$ cat src/rtl/serial_subtractor.sv
// -----------------------------------------------------------------------------
// serial_subtractor
//   Digit-serial signed subtractor: diff = a - b - bin, modulo 2^WIDTH.
//   One DIGIT-wide slice is processed per clock, LSB slice first. A full
//   operation takes WIDTH/DIGIT RUN cycles plus one DONE cycle. The results
//   are registered, so they appear one clock after the DONE state.
//
// Ports
//   clk       rising-edge clock
//   rst       synchronous reset, active-high (aborts any operation)
//   start     request pulse; a, b, bin are sampled when accepted in IDLE
//   a, b      signed two's-complement operands (WIDTH bits)
//   bin       borrow-in
//   busy      high while an operation is in RUN or DONE
//   done      one-cycle pulse when diff/bout/overflow are updated
//   diff      a - b - bin, held until the next completed operation
//   bout      borrow out of the MSB (unsigned a < unsigned b + bin)
//   overflow  signed overflow of the subtraction
// -----------------------------------------------------------------------------
module serial_subtractor #(
   parameter int WIDTH = 32,
   parameter int DIGIT = 4
) (
   input  logic             clk,
   input  logic             rst,
   input  logic             start,
   input  logic [WIDTH-1:0] a,
   input  logic [WIDTH-1:0] b,
   input  logic             bin,
   output logic             busy,
   output logic             done,
   output logic [WIDTH-1:0] diff,
   output logic             bout,
   output logic             overflow
);

   localparam int NDIG = WIDTH / DIGIT;
   localparam int CW   = (NDIG > 1) ? $clog2(NDIG) : 1;
   localparam logic [CW-1:0] LAST_DIGIT = CW'(NDIG - 1);

   // The result register is filled by shifting slices in from the top, so
   // at least two slices are needed.
   generate
      if ((WIDTH % DIGIT) != 0) begin : g_bad_digit
         $error("serial_subtractor: WIDTH must be a multiple of DIGIT");
      end
      if (WIDTH <= DIGIT) begin : g_bad_width
         $error("serial_subtractor: WIDTH must be larger than DIGIT");
      end
   endgenerate

   typedef enum logic [1:0] {
      IDLE = 2'd0,
      RUN  = 2'd1,
      DONE = 2'd2
   } state_t;

   state_t           state_r;
   state_t           state_nx_s;
   logic [WIDTH-1:0] a_sh_r;
   logic [WIDTH-1:0] b_sh_r;
   logic [WIDTH-1:0] res_r;
   logic             borrow_r;
   logic             a_msb_r;
   logic             b_msb_r;
   logic [CW-1:0]    cnt_r;
   logic [DIGIT:0]   step_s;
   logic             step_borrow_s;

   // One slice of a - b - borrow, done as a + ~b + ~borrow; the borrow out
   // of the slice is the inverted carry.
   always_comb begin
      step_s        = {1'b0, a_sh_r[DIGIT-1:0]}
                    + {1'b0, ~b_sh_r[DIGIT-1:0]}
                    + {{DIGIT{1'b0}}, ~borrow_r};
      step_borrow_s = ~step_s[DIGIT];
   end

   // Next-state logic of the IDLE -> RUN -> DONE sequencer.
   always_comb begin
      state_nx_s = state_r;
      case (state_r)
         IDLE: begin
            if (start) begin
               state_nx_s = RUN;
            end else begin
               state_nx_s = IDLE;
            end
         end
         RUN: begin
            if (cnt_r == LAST_DIGIT) begin
               state_nx_s = DONE;
            end else begin
               state_nx_s = RUN;
            end
         end
         DONE:    state_nx_s = IDLE;
         default: state_nx_s = IDLE;
      endcase
   end

   // State register; busy is registered from the next state so it tracks
   // RUN/DONE exactly.
   always_ff @(posedge clk) begin
      if (rst) begin
         state_r <= IDLE;
         busy    <= 1'b0;
      end else begin
         state_r <= state_nx_s;
         busy    <= (state_nx_s != IDLE);
      end
   end

   // Operand shift registers, borrow chain, slice counter and result register.
   always_ff @(posedge clk) begin
      if (rst) begin
         a_sh_r   <= '0;
         b_sh_r   <= '0;
         res_r    <= '0;
         borrow_r <= 1'b0;
         a_msb_r  <= 1'b0;
         b_msb_r  <= 1'b0;
         cnt_r    <= '0;
      end else begin
         case (state_r)
            IDLE: begin
               if (start) begin
                  a_sh_r   <= a;
                  b_sh_r   <= b;
                  borrow_r <= bin;
                  // Original sign bits are kept for overflow because the
                  // shift registers lose them during RUN.
                  a_msb_r  <= a[WIDTH-1];
                  b_msb_r  <= b[WIDTH-1];
                  cnt_r    <= '0;
               end
            end
            RUN: begin
               res_r    <= {step_s[DIGIT-1:0], res_r[WIDTH-1:DIGIT]};
               borrow_r <= step_borrow_s;
               a_sh_r   <= a_sh_r >> DIGIT;
               b_sh_r   <= b_sh_r >> DIGIT;
               cnt_r    <= cnt_r + CW'(1);
            end
            DONE: begin
               cnt_r <= '0;
            end
            default: begin
               cnt_r <= '0;
            end
         endcase
      end
   end

   // Visible results only change when the DONE state publishes them, so
   // partial slices are never exposed.
   always_ff @(posedge clk) begin
      if (rst) begin
         done     <= 1'b0;
         diff     <= '0;
         bout     <= 1'b0;
         overflow <= 1'b0;
      end else begin
         done <= (state_r == DONE);
         if (state_r == DONE) begin
            diff     <= res_r;
            bout     <= borrow_r;
            overflow <= (a_msb_r != b_msb_r) && (res_r[WIDTH-1] != a_msb_r);
         end
      end
   end

endmodule
$ cat config.mk
export PLATFORM = asap7
export DESIGN_NAME = serial_subtractor
export DESIGN_NICKNAME = d
export VERILOG_FILES = /design/src/rtl/serial_subtractor.sv
export SDC_FILE = /design/constraint.sdc
export NUM_CORES = 1
export LEC_CHECK = 0
export ABC_CLOCK_PERIOD_IN_PS = 460
export CORE_ASPECT_RATIO = 0.8
export CORE_UTILIZATION = 40
export CORNER = TC
export CTS_CLUSTER_SIZE = 30
export DETAILED_ROUTE_END_ITERATION = 16
export DONT_BUFFER_PORTS = 1
export SLEW_MARGIN = 20
export SYNTH_ARGS = -nofsm -noshare
export SYNTH_HDL_FRONTEND = slang
export SYNTH_SLANG_ARGS = --single-unit
$ cat constraint.sdc
# times in ps, capacitances in fF
create_clock -name clk -period 460 [get_ports clk]
set_clock_uncertainty 20 [all_clocks]
set_input_delay 92 -clock clk [delete_from_list [all_inputs] [get_ports clk]]
set_output_delay 92 -clock clk [all_outputs]
set_load 1 [all_outputs]
==> Word level (Yosys, flattened, before mapping) <==
Index checks and enable logic that the tools add are counted.
{ "totals": {"reg_bits": 140, "out_inout_bits": 36} }
{ "classes": {"addsub": 3, "n_eq_ne": 6, "n_mux": 11, "n_bitwise": 3, "n_reduce_logical": 6} }
{ "op_table": {"columns": ["operator", "count"], "rows": [
  ["one-hot mux 32 bit (2 select lines)", 2],
  ["two-way mux 32 bit", 2],
  ["one-hot mux 3 bit (2 select lines)", 1],
  ["adder 4 x 4 -> 5 bit", 1],
  ["adder 5 x 1 -> 5 bit", 1],
  ["inverter 4 bit", 1],
  ["one-hot mux 2 bit (2 select lines)", 1],
  ["AND reduction 2 bit", 2],
  ["nonzero test 2 bit", 2],
  ["adder 3 x 1 -> 3 bit (second input constant)", 1],
  ["equality test 3 bit (second input constant)", 1],
  ["two-way mux 3 bit", 1],
  ["equality test 2 x 1 -> 1 bit (second input constant)", 1],
  ["equality test 2 bit (second input constant)", 1],
  ["logical NOT 2 bit", 1],
  ["two-way mux 1 bit", 2],
  ["two-way mux 2 bit", 1],
  ["!= test 1 bit", 2],
  ["!= test 2 bit (second input constant)", 1],
  ["inverter 1 bit", 2],
  ["one-hot mux 1 bit (2 select lines)", 1],
  ["logical AND 1 bit", 1]
]} }

==> Longest topological paths before layout <==
Gate-level depths: netlist (run 1).
{ "depth": {"depth_word": 5, "mapped_depth": 8} }

==> Worst setup path before layout (run 1) <==
Ideal clock, no wire load.
{ "synth_path": {"kind": "reg2reg", "from": "reg a_sh_r[0]", "to": "reg res_r[31]", "setup_ps": 17.1, "arrival_time_ps": 269.1, "t_required_ps": 422.9, "path_slack_ps": 153.8, "path_stages_with_launch": 9, "synth_period_minus_slack_ps": 306.2, "cell_sequence": "DFFHQNx1 INVx1 FAx1 FAx1 FAx1 XNOR2x2 XNOR2x2 AO21x1 AND2x2"} }
{ "synth_via": {"elab_chain_cells": 2} }
{ "synth_lines": {"columns": ["element", "line_no", "rtl"], "rows": [
  ["start, declared", "60", "logic [WIDTH-1:0] a_sh_r;"],
  ["start signal, assigned", "141", "a_sh_r <= a_sh_r >> DIGIT;"],
  ["adder 4 x 4 -> 5 bit", "74", "+ {1'b0, ~b_sh_r[DIGIT-1:0]}"],
  ["adder 5 x 1 -> 5 bit", "75", "+ {{DIGIT{1'b0}}, ~borrow_r};"],
  ["end signal, assigned", "139", "res_r <= {step_s[DIGIT-1:0], res_r[WIDTH-1:DIGIT]};"],
  ["end, declared", "62", "logic [WIDTH-1:0] res_r;"]
]} }
No other way between the ends.
A chain may end at the register's enable or synchronous reset.

==> Final worst setup path (run 1) <==
{ "layout_path": {"from": "reg state_r[1]", "to": "reg b_sh_r[0]"} }
{ "layout_via": {"elab_chain_cells": 3, "word_cells_on_any_way": 6, "cone_classes": "eq/ne (2); mux (1); reduce/logical (3)"} }
{ "layout_lines": {"columns": ["element", "line_no", "rtl"], "rows": [
  ["start, declared", "58", "state_t state_r;"],
  ["start signal, assigned", "109", "state_r <= state_nx_s;"],
  ["equality test 2 x 1 -> 1 bit / logical NOT 2 bit (equally long branches)", "125", "case (state_r)"],
  ["nonzero test 2 bit (no source line) / != test 2 bit (equally long branches)", null, null],
  ["AND reduction 2 bit (no source line)", null, null],
  ["end signal, assigned", "142", "b_sh_r <= b_sh_r >> DIGIT;"],
  ["end, declared", "61", "logic [WIDTH-1:0] b_sh_r;"]
]} }
Several ways; a longest one is shown, not always the timed one.

==> results of run 1 <==
layer usage:
| layer | part of all wire, % | routed length [um] | GRT usage, % | vias to the layer above |
|---|---|---|---|---|
| M1 | - | - | - | 2225 |
| M2 | 43 | 750 | 17.02 | 3199 |
| M3 | 45 | 781 | 13.03 | 283 |
| M4 | 8.5 | 147 | 3.244 | 69 |
| M5 | 3.2 | 56 | 1.941 | 0 |
| M6 | 0 | 0 | 0 | 0 |
| M7 | 0 | 0 | 0 | - |
final cells by class:
| type | count | area [sq um] |
|---|---|---|
| timing repair buffer | 18 | 1.575 |
| clock inverter | 9 | 1.079 |
| clock buffer | 22 | 4.534 |
| fill | 1022 | 127.1 |
| sequential | 140 | 40.82 |
| tap | 98 | 2.858 |
| multi-input combinational | 368 | 41.33 |
| inverter | 80 | 3.558 |
what timing repair did:
action / 4_1_cts / 5_1_grt
setup buffers: 0 / 0
endpoints found under the hold margin: 47 / 0
hold buffers: 11 / 0
cell families (layout without fill, tap and decap cells):
logic type | Yosys count | after routing
AOI/OAI and AO/OA | 205 | 205
adders and majority gates | 4 | 4
and+or+nand+nor | 157 | 157
DFF | 140 | 140
xor gates and xnor gates | 2 | 2
buffers and inverters | 144 | 129
path summary, 6_finish.rpt:
kind              cells past startpoint  slack (ps)  startpoint          to
setup reg to reg                      4          87  state_r[1]   b_sh_r[0]
hold reg to reg                       2          45  a_sh_r[31]  a_sh_r[31]
setup / recovery                      4          87  state_r[1]   b_sh_r[0]
hold / removal                        3           9         bin    borrow_r
power breakdown:
group / internal [mW] / total (mW) / switching, mW / leakage [nW]
Combinational: 0.0495 / 0.107 / 0.0577 / 42.4
Clock: 0.215 / 0.369 / 0.154 / 7.87
Sequential: 0.387 / 0.397 / 0.00978 / 31.2
sequential cells by signal, indices dropped and copies added, names as in the netlist:
| name | count |
|---|---|
| res_r | 32 |
| overflow | 1 |
| state_r | 2 |
| b_sh_r | 32 |
| borrow_r | 1 |
| cnt_r | 3 |
| a_sh_r | 32 |
| done | 1 |
| busy | 1 |
| b_msb_r | 1 |
| a_msb_r | 1 |
| diff | 32 |
| bout | 1 |
metrics by stage:
| step | cell area [sq um] | cells | utilization [%] |
|---|---|---|---|
| after floorplan | 91.45 | 652 | - |
| after global placement | 89.24 | 693 | 40.04 |
| after detailed placement | 89.24 | 693 | 40.04 |
| after CTS | 95.76 | 735 | 42.96 |
| after global routing | 95.76 | 735 | 42.96 |
| final | 95.76 | 735 | 42.96 |
synthesized netlist by cell type:
cell type | instances | area share (%)
OA222x2 | 56 | 11
INVx1 | 78 | 3.7
BUFx12f | 3 | 0.86
BUFx6f | 4 | 0.64
AND2x2 | 3 | 0.29
NOR2x2 | 20 | 3.2
NAND2x1 | 69 | 6.6
INVx4 | 1 | 0.096
BUFx4f | 1 | 0.13
INVx2 | 1 | 0.064
OA211x2 | 66 | 8.4
NOR2x1 | 44 | 4.2
OR4x1 | 1 | 0.11
OR3x1 | 14 | 1.3
BUFx2 | 45 | 3.6
AND3x1 | 3 | 0.29
AOI211x1 | 1 | 0.19
AOI21x1 | 8 | 1.0
OAI22x1 | 1 | 0.16
DFFHQNx1 | 140 | 45
BUFx3 | 11 | 1.1
MAJx2 | 1 | 0.14
AND4x1 | 1 | 0.11
OA21x2 | 6 | 0.67
AND2x4 | 1 | 0.16
XNOR2x2 | 2 | 0.35
NAND2x2 | 1 | 0.16
AO21x1 | 67 | 6.4
FAx1 | 3 | 0.67
critical path: stages, from the launching register on:
cell,delay [ps]
DFFHQNx1,71
BUFx3,51
OA21x2,90
OA222x2,65
NOR2x2,10
==> summary.md, run 1 <==
| Metric | Value |
|---|---|
| Mapped Avg Cell Area | 0.1403 sq um |
| Reg clk slew, reported paths | ~16 ps |
| Area Overhead vs Synth | 4.719% |
| CTS max path bufs | 2 |
| PwrDens | between 9000 and 10000 nW/um^2 |
| Final Power | ~0.87 mW |
| Yosys warning count | 1 |
| Die span in x | 18.90 um |
| Compound-cell area share of the yosys netlist | 27.58% |
| Final hold slack | 9.420 ps |
| CTS root buffer | BUFx4 |
| FMAX | around 2700 MHz |
| Gr usage total | 7.176% |
| CTS tree | built |
| Fin crit share | 81.02% |
| CP Capture Type | flip-flop |
| Library cells used by synthesis | 29 |
| Drt total wl | 1735 um |
| Synth Cell Area | between 90 and 100 sq um |
| Slew headroom | ~15% |
| Endpoints failing hold | 0 |
| Max-cap check violation count | 0 |
| Min-Delay Path Class | input pin to flip-flop |
| Starting Density | 41.03% |
| Share of cells above drive strength 1 | 32.50% |
| Drt initial violations | 303 |
| Die Footprint | 293.4 sq um |
| Clk sinks | between 100 and 150 |
| Core Area | between 200 and 250 sq um |
| Post-DR wirelength/cell | 2.361 um |
| Peak supply drop | ~2.4 mV |
| DRC errors left | 0 |
| Detail Route Antenna Nets | 0 |
| Final setup margin | between 80 and 90 ps |
| H-tree depth | 4 |
| ANT cells | 0 |
| Die Span Y | 15.52 um |
| Crit-path max FO | 58 |
| Critical path startpoint category | flip-flop |
| Post-Syn Nets | between 700 and 800 |
| Critical path class | flip-flop to flip-flop |
| Main combinational cell family by area after synthesis | compound AO/OA/AOI/OAI gates |
| Seq/Total Area, Yosys | 44.64% |
| First-pass iteration count of the detailed router | 4 |
| Vias in the first global route | 5248 |
| Clk Latency, worst-skew pair | 84 ps |
| Setup violations, final | 0 |
| Status | complete, no violations |
| Vias/cell | a little under 8 |
| Worst slew pin tran | 270.9 ps |
| Worst endpoint required time | 513 ps |
| Port-buffer cells | 0 |
| HPWL Detailed | 1129 um |
| Leakage | 81.42 nW |
| Simple-gate share of the synthesized area | between 10% and 20% |
| Synthesized-area fraction occupied by adder cells | 0.8131% |
| Commonest non-fill, non-tap cell in the layout | DFFHQNx1 |
| Grt ovf | 0 |
| RSZ-0062 raised after global routing | no |
| Pre-CTS setup slack | around 110 ps |
| IO Count | 104 |
| First-pass GRT wire length | 2724 um |
| Synth Instances | approximately 650 |
| Commonest cells after routing, fill and taps aside | DFFHQNx1, INVx1, NAND2x1, AO21x1, OA211x2 |
| Final nets | 696 |
| Xor/xnor cell area share of the yosys netlist | 0.3508% |
| Max-slew violations | 0 |
| TritonCTS buffer count | 17 |
| Post-layout minimum cycle time | roughly 370 ps |
| CP arrival | 426 ps |
| Via count | approximately 5800 |
| Pin count of the biggest net entering global routing | 62 |
| FP Rows | 49 |
| Final TNS setup | 0 ps |
| Number of synthesized register bits | 140 |
| Final GP Congestion | 0.5324 |
No activity file was read; power rests on OpenSTA's default activity.
==> run 2, diff against run 1 <==
--- a/config.mk
+++ b/config.mk
@@ -5,7 +5,7 @@
 export SDC_FILE = /design/constraint.sdc
 export NUM_CORES = 1
 export LEC_CHECK = 0
-export ABC_CLOCK_PERIOD_IN_PS = 460
+export ABC_CLOCK_PERIOD_IN_PS = 310
 export CORE_ASPECT_RATIO = 0.8
 export CORE_UTILIZATION = 40
 export CORNER = TC
==> constraint.sdc (replaced) <==
# times in ps, capacitances in fF
create_clock -name clk -period 310 [get_ports clk]
set_clock_uncertainty 20 [all_clocks]
set_input_delay 62 -clock clk [delete_from_list [all_inputs] [get_ports clk]]
set_output_delay 62 -clock clk [all_outputs]
set_load 1 [all_outputs]
==> run 2 against run 1 <==
Against the previous run:
- the run now ends with negative setup slack unresolved
- die area did not move
- first-iteration DRC count fell by 36%
- non-clock buffer count rose by 138
- register-to-register slack got worse by 86 ps
- global-route usage rose by 0.25 points
- clock power rose by 67%
- sequential power rose by 48%
- routed wire length rose by 2.9%
- combinational power rose by 83%
- via count rose by 9.8%
- final cell count rose by 19%
==> summary.md, run 2 (same netlist as run 1, synthesis figures left out) <==
| Metric | Value |
|---|---|
| Worst Hold End | b_sh_r[3] |
| Worst R2R Path Depth | 8 (+4) |
| Final nets | 834 (+20%) |
| Slew headroom | 34.01% (+19 points) |
| M3 wire length | 800 um (+2.4%) |
| TritonCTS buffer count | 17 (unchanged) |
| Fin crit share | 100.7% |
| Reg2reg start | a_sh_r[0] |
| Gr usage total | 7.430% (+0.25 points) |
| Die span in x | 18.90 um (unchanged) |
| Critical path class | input pin to flip-flop |
| Grt ovf | 0 (unchanged) |
| Max-cap check violation count | 0 (unchanged) |
| HPWL Detailed | 1130 um (about the same) |
| Placed Area | 90.44 sq um (+1.3%) |
| FMAX | roughly 3200 MHz |
| Flop2flop setup slack | 2 ps (-86 ps) |
| CTS root buffer | BUFx4 |
| Setup violations, final | 13 (+13) |
| Commonest cells after routing, fill and taps aside | DFFHQNx1, BUFx2, INVx1, NAND2x1, AO21x1 |
| Peak supply drop | 4.899 mV (+100%) |
| Pin count of the biggest net entering global routing | 73 (+18%) |
| CP Capture Type | flip-flop |
| Endpoints failing hold | 0 (unchanged) |
| Failing checks | negative setup slack |
| IO Count | 104 (unchanged) |
| Final Util | 48.36% (+5.4 points) |
| Critical path startpoint category | input pin |
| Worst endpoint required time | 361 ps (-152 ps) |
| Vias in the first global route | 5853 (+12%) |
| Drt initial violations | 195 (-36%) |
| Post-Layout Inst Area | 107.8 sq um (+13%) |
| Share of cells above drive strength 1 | 44.72% (+12 points) |
| M4 WL | 156 um (+6.1%) |
| CP arrival | 363 ps (-63 ps) |
| ANT cells | 0 (unchanged) |
| Number of post-CTS setup repair buffers | 0 (unchanged) |
| Core Area | 222.9 sq um (unchanged) |
| Min-Delay Path Class | input pin to flip-flop |
| Post-layout minimum cycle time | 312.1 ps |
| Starting Density | 41.03% (unchanged) |
| CTS tree | built |
| Reg clk slew, reported paths | 16 ps (about the same) |
| RSZ-0062 raised after global routing | yes |
| Die Footprint | 293.4 sq um (unchanged) |
| Worst slew pin tran | 211.2 ps (-59.69 ps) |
| Leakage | 95.16 nW (+17%) |
| Fillers | 1031 (+0.88%) |
| Via count | 6341 (+9.8%) |
| FP Rows | 49 (unchanged) |
| Wl on M2 | 754 um (+0.53%) |
| First-pass GRT wire length | 2866 um (+5.2%) |
| Detail Route Antenna Nets | 0 (unchanged) |
| Port-buffer cells | 0 (unchanged) |
| Area Overhead vs Synth | 17.87% |
| Hold Path Depth | 4 (+1) |
| Clk Latency, worst-skew pair | 84 ps (about the same) |
| Worst Min Path Start | b[3] |
| Status | complete, but fails checks |
| First-pass iteration count of the detailed router | 4 (unchanged) |
| CTS max path bufs | 2 (unchanged) |
| Final Power | 1.402 mW (+60%) |
| Crit-path max FO | 72 (+24%) |
| PwrDens | 13010 nW/um^2 (+43%) |
| Vias/cell | 7.255 (-7.7%) |
| Cells after DPL | 702 (+1.3%) |
| Max-slew violations | 0 (unchanged) |
| FF-to-FF End | res_r[31] |
| Drt total wl | 1786 um (+2.9%) |
| Die Span Y | 15.52 um (unchanged) |
| Final setup margin | -2.074 ps (-89.40 ps) |
| DRC errors left | 0 (unchanged) |
| H-tree depth | 4 (unchanged) |
| Post-DR wirelength/cell | 2.043 um (-13%) |
| Clk sinks | 140 (unchanged) |
| Non-filler instance count after layout | 874 (+19%) |
| Final GP Congestion | 0.5325 (about the same) |
| Pre-CTS setup slack | -4.148 ps (-118.6 ps) |
run 2: final cells by class:
| type | instances | area, sq um | area share (%) |
|---|---|---|---|
| inverters | 80 | 3.558 | 3.300 |
| repair buffers | 156 | 12.17 | 11.29 |
| well taps | 98 | 2.858 | 2.651 |
| flip-flops and latches | 140 | 40.84 | 37.89 |
| clock buffers | 21 | 4.884 | 4.531 |
| clock inverters | 11 | 2.143 | 1.988 |
| multi-input cells | 368 | 41.33 | 38.35 |
run 2: power by group:
group | switching (mW) | leakage (nW) | internal, mW
registers | 0.0148 | 31.2 | 0.574
clock network | 0.256 | 9.15 | 0.361
logic | 0.0974 | 54.8 | 0.0987
run 2: repair_timing:
item                                    4_1_cts  5_1_grt
hold endpoints to repair                     73        6
hold buffers                                136        4
endpoints found under the setup margin        0        2
run 2: routing by layer:
layer | GRT usage (%) | share of wire [%]
M3 | 13.31 | 45
M2 | 17.84 | 42
M7 | 0 | 0
M5 | 2.346 | 4.1
M4 | 3.072 | 8.7
M6 | 0 | 0
run 2: stage by stage:
step,setup TNS (ps),hold WS [ps]
3_3_place_gp,-0.6238,44.68
3_5_place_dp,-4.148,44.71
4_1_cts,0,0.2530
6_report,-12.80,3.891
5_1_grt,-6.782,0.01796
2_1_floorplan,0,42.57
run 2: worst max-delay path, cell delays in order:
cell	delay [ps]
BUFx8	50
INVx1	59
BUFx6f	43
OA211x2	67
run 2: how the worst max path moves through the flow:
stage / slack [ps] / end / depth (start not counted) / startpoint
global placement: -0.6 / res_r[31] / 8 / a_sh_r[0]
CTS: 0.1 / res_r[31] / 8 / a_sh_r[0]
detailed placement: -4 / res_r[31] / 8 / a_sh_r[0]
finish: -2 / res_r[3] / 4 / rst
global route: -7 / res_r[31] / 8 / a_sh_r[0]
floorplan: 4 / res_r[31] / 8 / a_sh_r[0]
==> run 3, diff against run 2 <==
--- a/config.mk
+++ b/config.mk
@@ -6,12 +6,14 @@
 export NUM_CORES = 1
 export LEC_CHECK = 0
 export ABC_CLOCK_PERIOD_IN_PS = 310
+export CAP_MARGIN = 20
 export CORE_ASPECT_RATIO = 0.8
 export CORE_UTILIZATION = 40
 export CORNER = TC
 export CTS_CLUSTER_SIZE = 30
 export DETAILED_ROUTE_END_ITERATION = 16
 export DONT_BUFFER_PORTS = 1
+export RECOVER_POWER = 25
 export SLEW_MARGIN = 20
 export SYNTH_ARGS = -nofsm -noshare
 export SYNTH_HDL_FRONTEND = slang
==> run 3 against run 2 <==
Against the previous run:
- the flow still finishes with violations (negative setup slack)
- clock-buffer cell count unchanged
- via count about the same
- register-to-register slack is essentially flat
- die area unchanged
- critical endpoint unchanged
==> summary.md, run 3 (same netlist as run 1, synthesis figures left out) <==
| Metric | Value |
|---|---|
| FMAX | 3204 MHz (unchanged) |
| Gr usage total | 7.430% (unchanged) |
| Reg clk slew, reported paths | 16 ps (about the same) |
| CP arrival | 363 ps (about the same) |
| Port-buffer cells | 0 (unchanged) |
| Final GP Congestion | 0.5325 (unchanged) |
| Detail Route Antenna Nets | 0 (unchanged) |
| First-pass GRT wire length | 2866 um (unchanged) |
| Pin count of the biggest net entering global routing | 73 (unchanged) |
| Via count | 6339 (-0.032%) |
| ANT cells | 0 (unchanged) |
| Final TNS setup | -12.80 ps (unchanged) |
| CP Capture Type | flip-flop |
| Worst slew pin tran | 211.2 ps (unchanged) |
| Placed Area | 90.44 sq um (unchanged) |
| PwrDens | 13010 nW/um^2 (about the same) |
| Final nets | 834 (unchanged) |
| Vias/cell | 7.253 (about the same) |
| Die Span Y | 15.52 um (unchanged) |
| Grt ovf | 0 (unchanged) |
| Share of cells above drive strength 1 | 44.72% (unchanged) |
| Max-cap check violation count | 0 (unchanged) |
| Fin crit share | 100.7% (unchanged) |
| CTS tree | built |
| Min-Delay Path Class | input pin to flip-flop |
| Worst path slowest cell | OA211x2 |
| Critical path class | input pin to flip-flop |
| Die span in x | 18.90 um (unchanged) |
| Worst-path cell chain | BUFx8, INVx1, BUFx6f, OA211x2 |
| Endpoints failing hold | 0 (unchanged) |
| Critical Path Max Stage Delay | 67 ps (about the same) |
| Final Power | 1.402 mW (about the same) |
| Leakage | 95.13 nW (about the same) |
| Max-slew violations | 0 (unchanged) |
| Non-filler instance count after layout | 874 (unchanged) |
| Drt total wl | 1786 um (unchanged) |
| Peak supply drop | 4.899 mV (about the same) |
| Status | complete, but fails checks |
| Die Footprint | 293.4 sq um (unchanged) |
| Crit-path max FO | 72 (unchanged) |
| IO Count | 104 (unchanged) |
| Setup violations, final | 13 (unchanged) |
| Failing checks | negative setup slack |
| Slew headroom | 34.01% (unchanged) |
| Drt initial violations | 195 (unchanged) |
| Vias in the first global route | 5853 (unchanged) |
| Critical path startpoint category | input pin |
| First-pass iteration count of the detailed router | 4 (unchanged) |
| FP Rows | 49 (unchanged) |
| Post-layout minimum cycle time | 312.1 ps (unchanged) |
| CTS max path bufs | 2 (unchanged) |
| H-tree depth | 4 (unchanged) |
| Worst endpoint required time | 361 ps (about the same) |
| Number of post-CTS setup repair buffers | 0 (unchanged) |
| Starting Density | 41.03% (unchanged) |
| CP Buf/Inv Count | 3 (unchanged) |
| HPWL Detailed | 1130 um (unchanged) |
| Core Area | 222.9 sq um (unchanged) |
| Post-Layout Inst Area | 107.8 sq um (about the same) |
| Area Overhead vs Synth | 17.86% (about the same) |
| Commonest non-fill, non-tap cell in the layout | BUFx2 |
| Cells after DPL | 702 (unchanged) |
| Crit-path leading delay family | buffers and inverters |
| Clk sinks | 140 (unchanged) |
| Clk Latency, worst-skew pair | 84 ps (about the same) |
| CTS root buffer | BUFx4 |
| DRC errors left | 0 (unchanged) |
| Commonest cells after routing, fill and taps aside | BUFx2, DFFHQNx1, INVx1, NAND2x1, AO21x1 |
| Final setup margin | -2.074 ps (unchanged) |
| TritonCTS buffer count | 17 (unchanged) |
| RSZ-0062 raised after global routing | yes |
| Post-DR wirelength/cell | 2.043 um (unchanged) |
## run 3: cell types whose count changed in the layout (fill, tap and decap cells not counted)
cell / before / now
BUFx2: 139 / 140
BUFx3: 8 / 7
## run 3: worst register-to-register path, stage delays in order, from the launching register on
cell      delay (ps)
DFFHQNx1          55
INVx1             16
FAx1              33
FAx1              35
FAx1              33
XNOR2x2           42
XNOR2x2           28
AO21x1            18
AND2x2            19
## run 3: layout make-up
type,count,area (sq um)
clock buffers,21,4.884
clock inverters,11,2.143
fillers,1032,115.1
inverters,80,3.558
multi-input cells,368,41.33
flip-flops and latches,140,40.84
well taps,98,2.858
repair buffers,156,12.16
## run 3: final timing paths
path                    from    endpoint  slack [ps]  cells past startpoint
setup / recovery         rst    res_r[3]          -2                      4
hold / removal          b[3]   b_sh_r[3]           4                      4
hold reg to reg   b_sh_r[30]  b_sh_r[26]          45                      2
setup reg to reg   a_sh_r[0]   res_r[31]           2                      8
## run 3: stage by stage
stage | util (%) | hold WS, ps | setup slack [ps]
floorplan | - | 42.57 | 3.797
global placement | 40.57 | 44.68 | -0.6238
detailed placement | 40.57 | 44.71 | -4.148
CTS | 48.22 | 0.2530 | 0.1008
global route | 48.35 | 0.01796 | -6.782
finish | 48.35 | 3.891 | -2.074
## run 3: layer usage
metal / vias up / GRT usage (%) / routed length [um]
M1: 2502 / - / -
M2: 3432 / 17.84 / 754
M3: 337 / 13.31 / 800
M4: 68 / 3.072 / 156
M5: 0 / 2.346 / 74
M6: 0 / 0 / 0
M7: - / 0 / 0
## run 3: power breakdown
group          total [mW]  internal [mW]  leakage (nW)  switching, mW
combinational       0.196         0.0986          54.7         0.0974
sequential          0.588          0.574          31.2         0.0148
clock               0.617          0.361          9.15          0.256
## run 3: timing repair
item,4_1_cts,5_1_grt
hold buffers,136,4
endpoints found under the hold margin,73,6
setup endpoints to repair,0,2
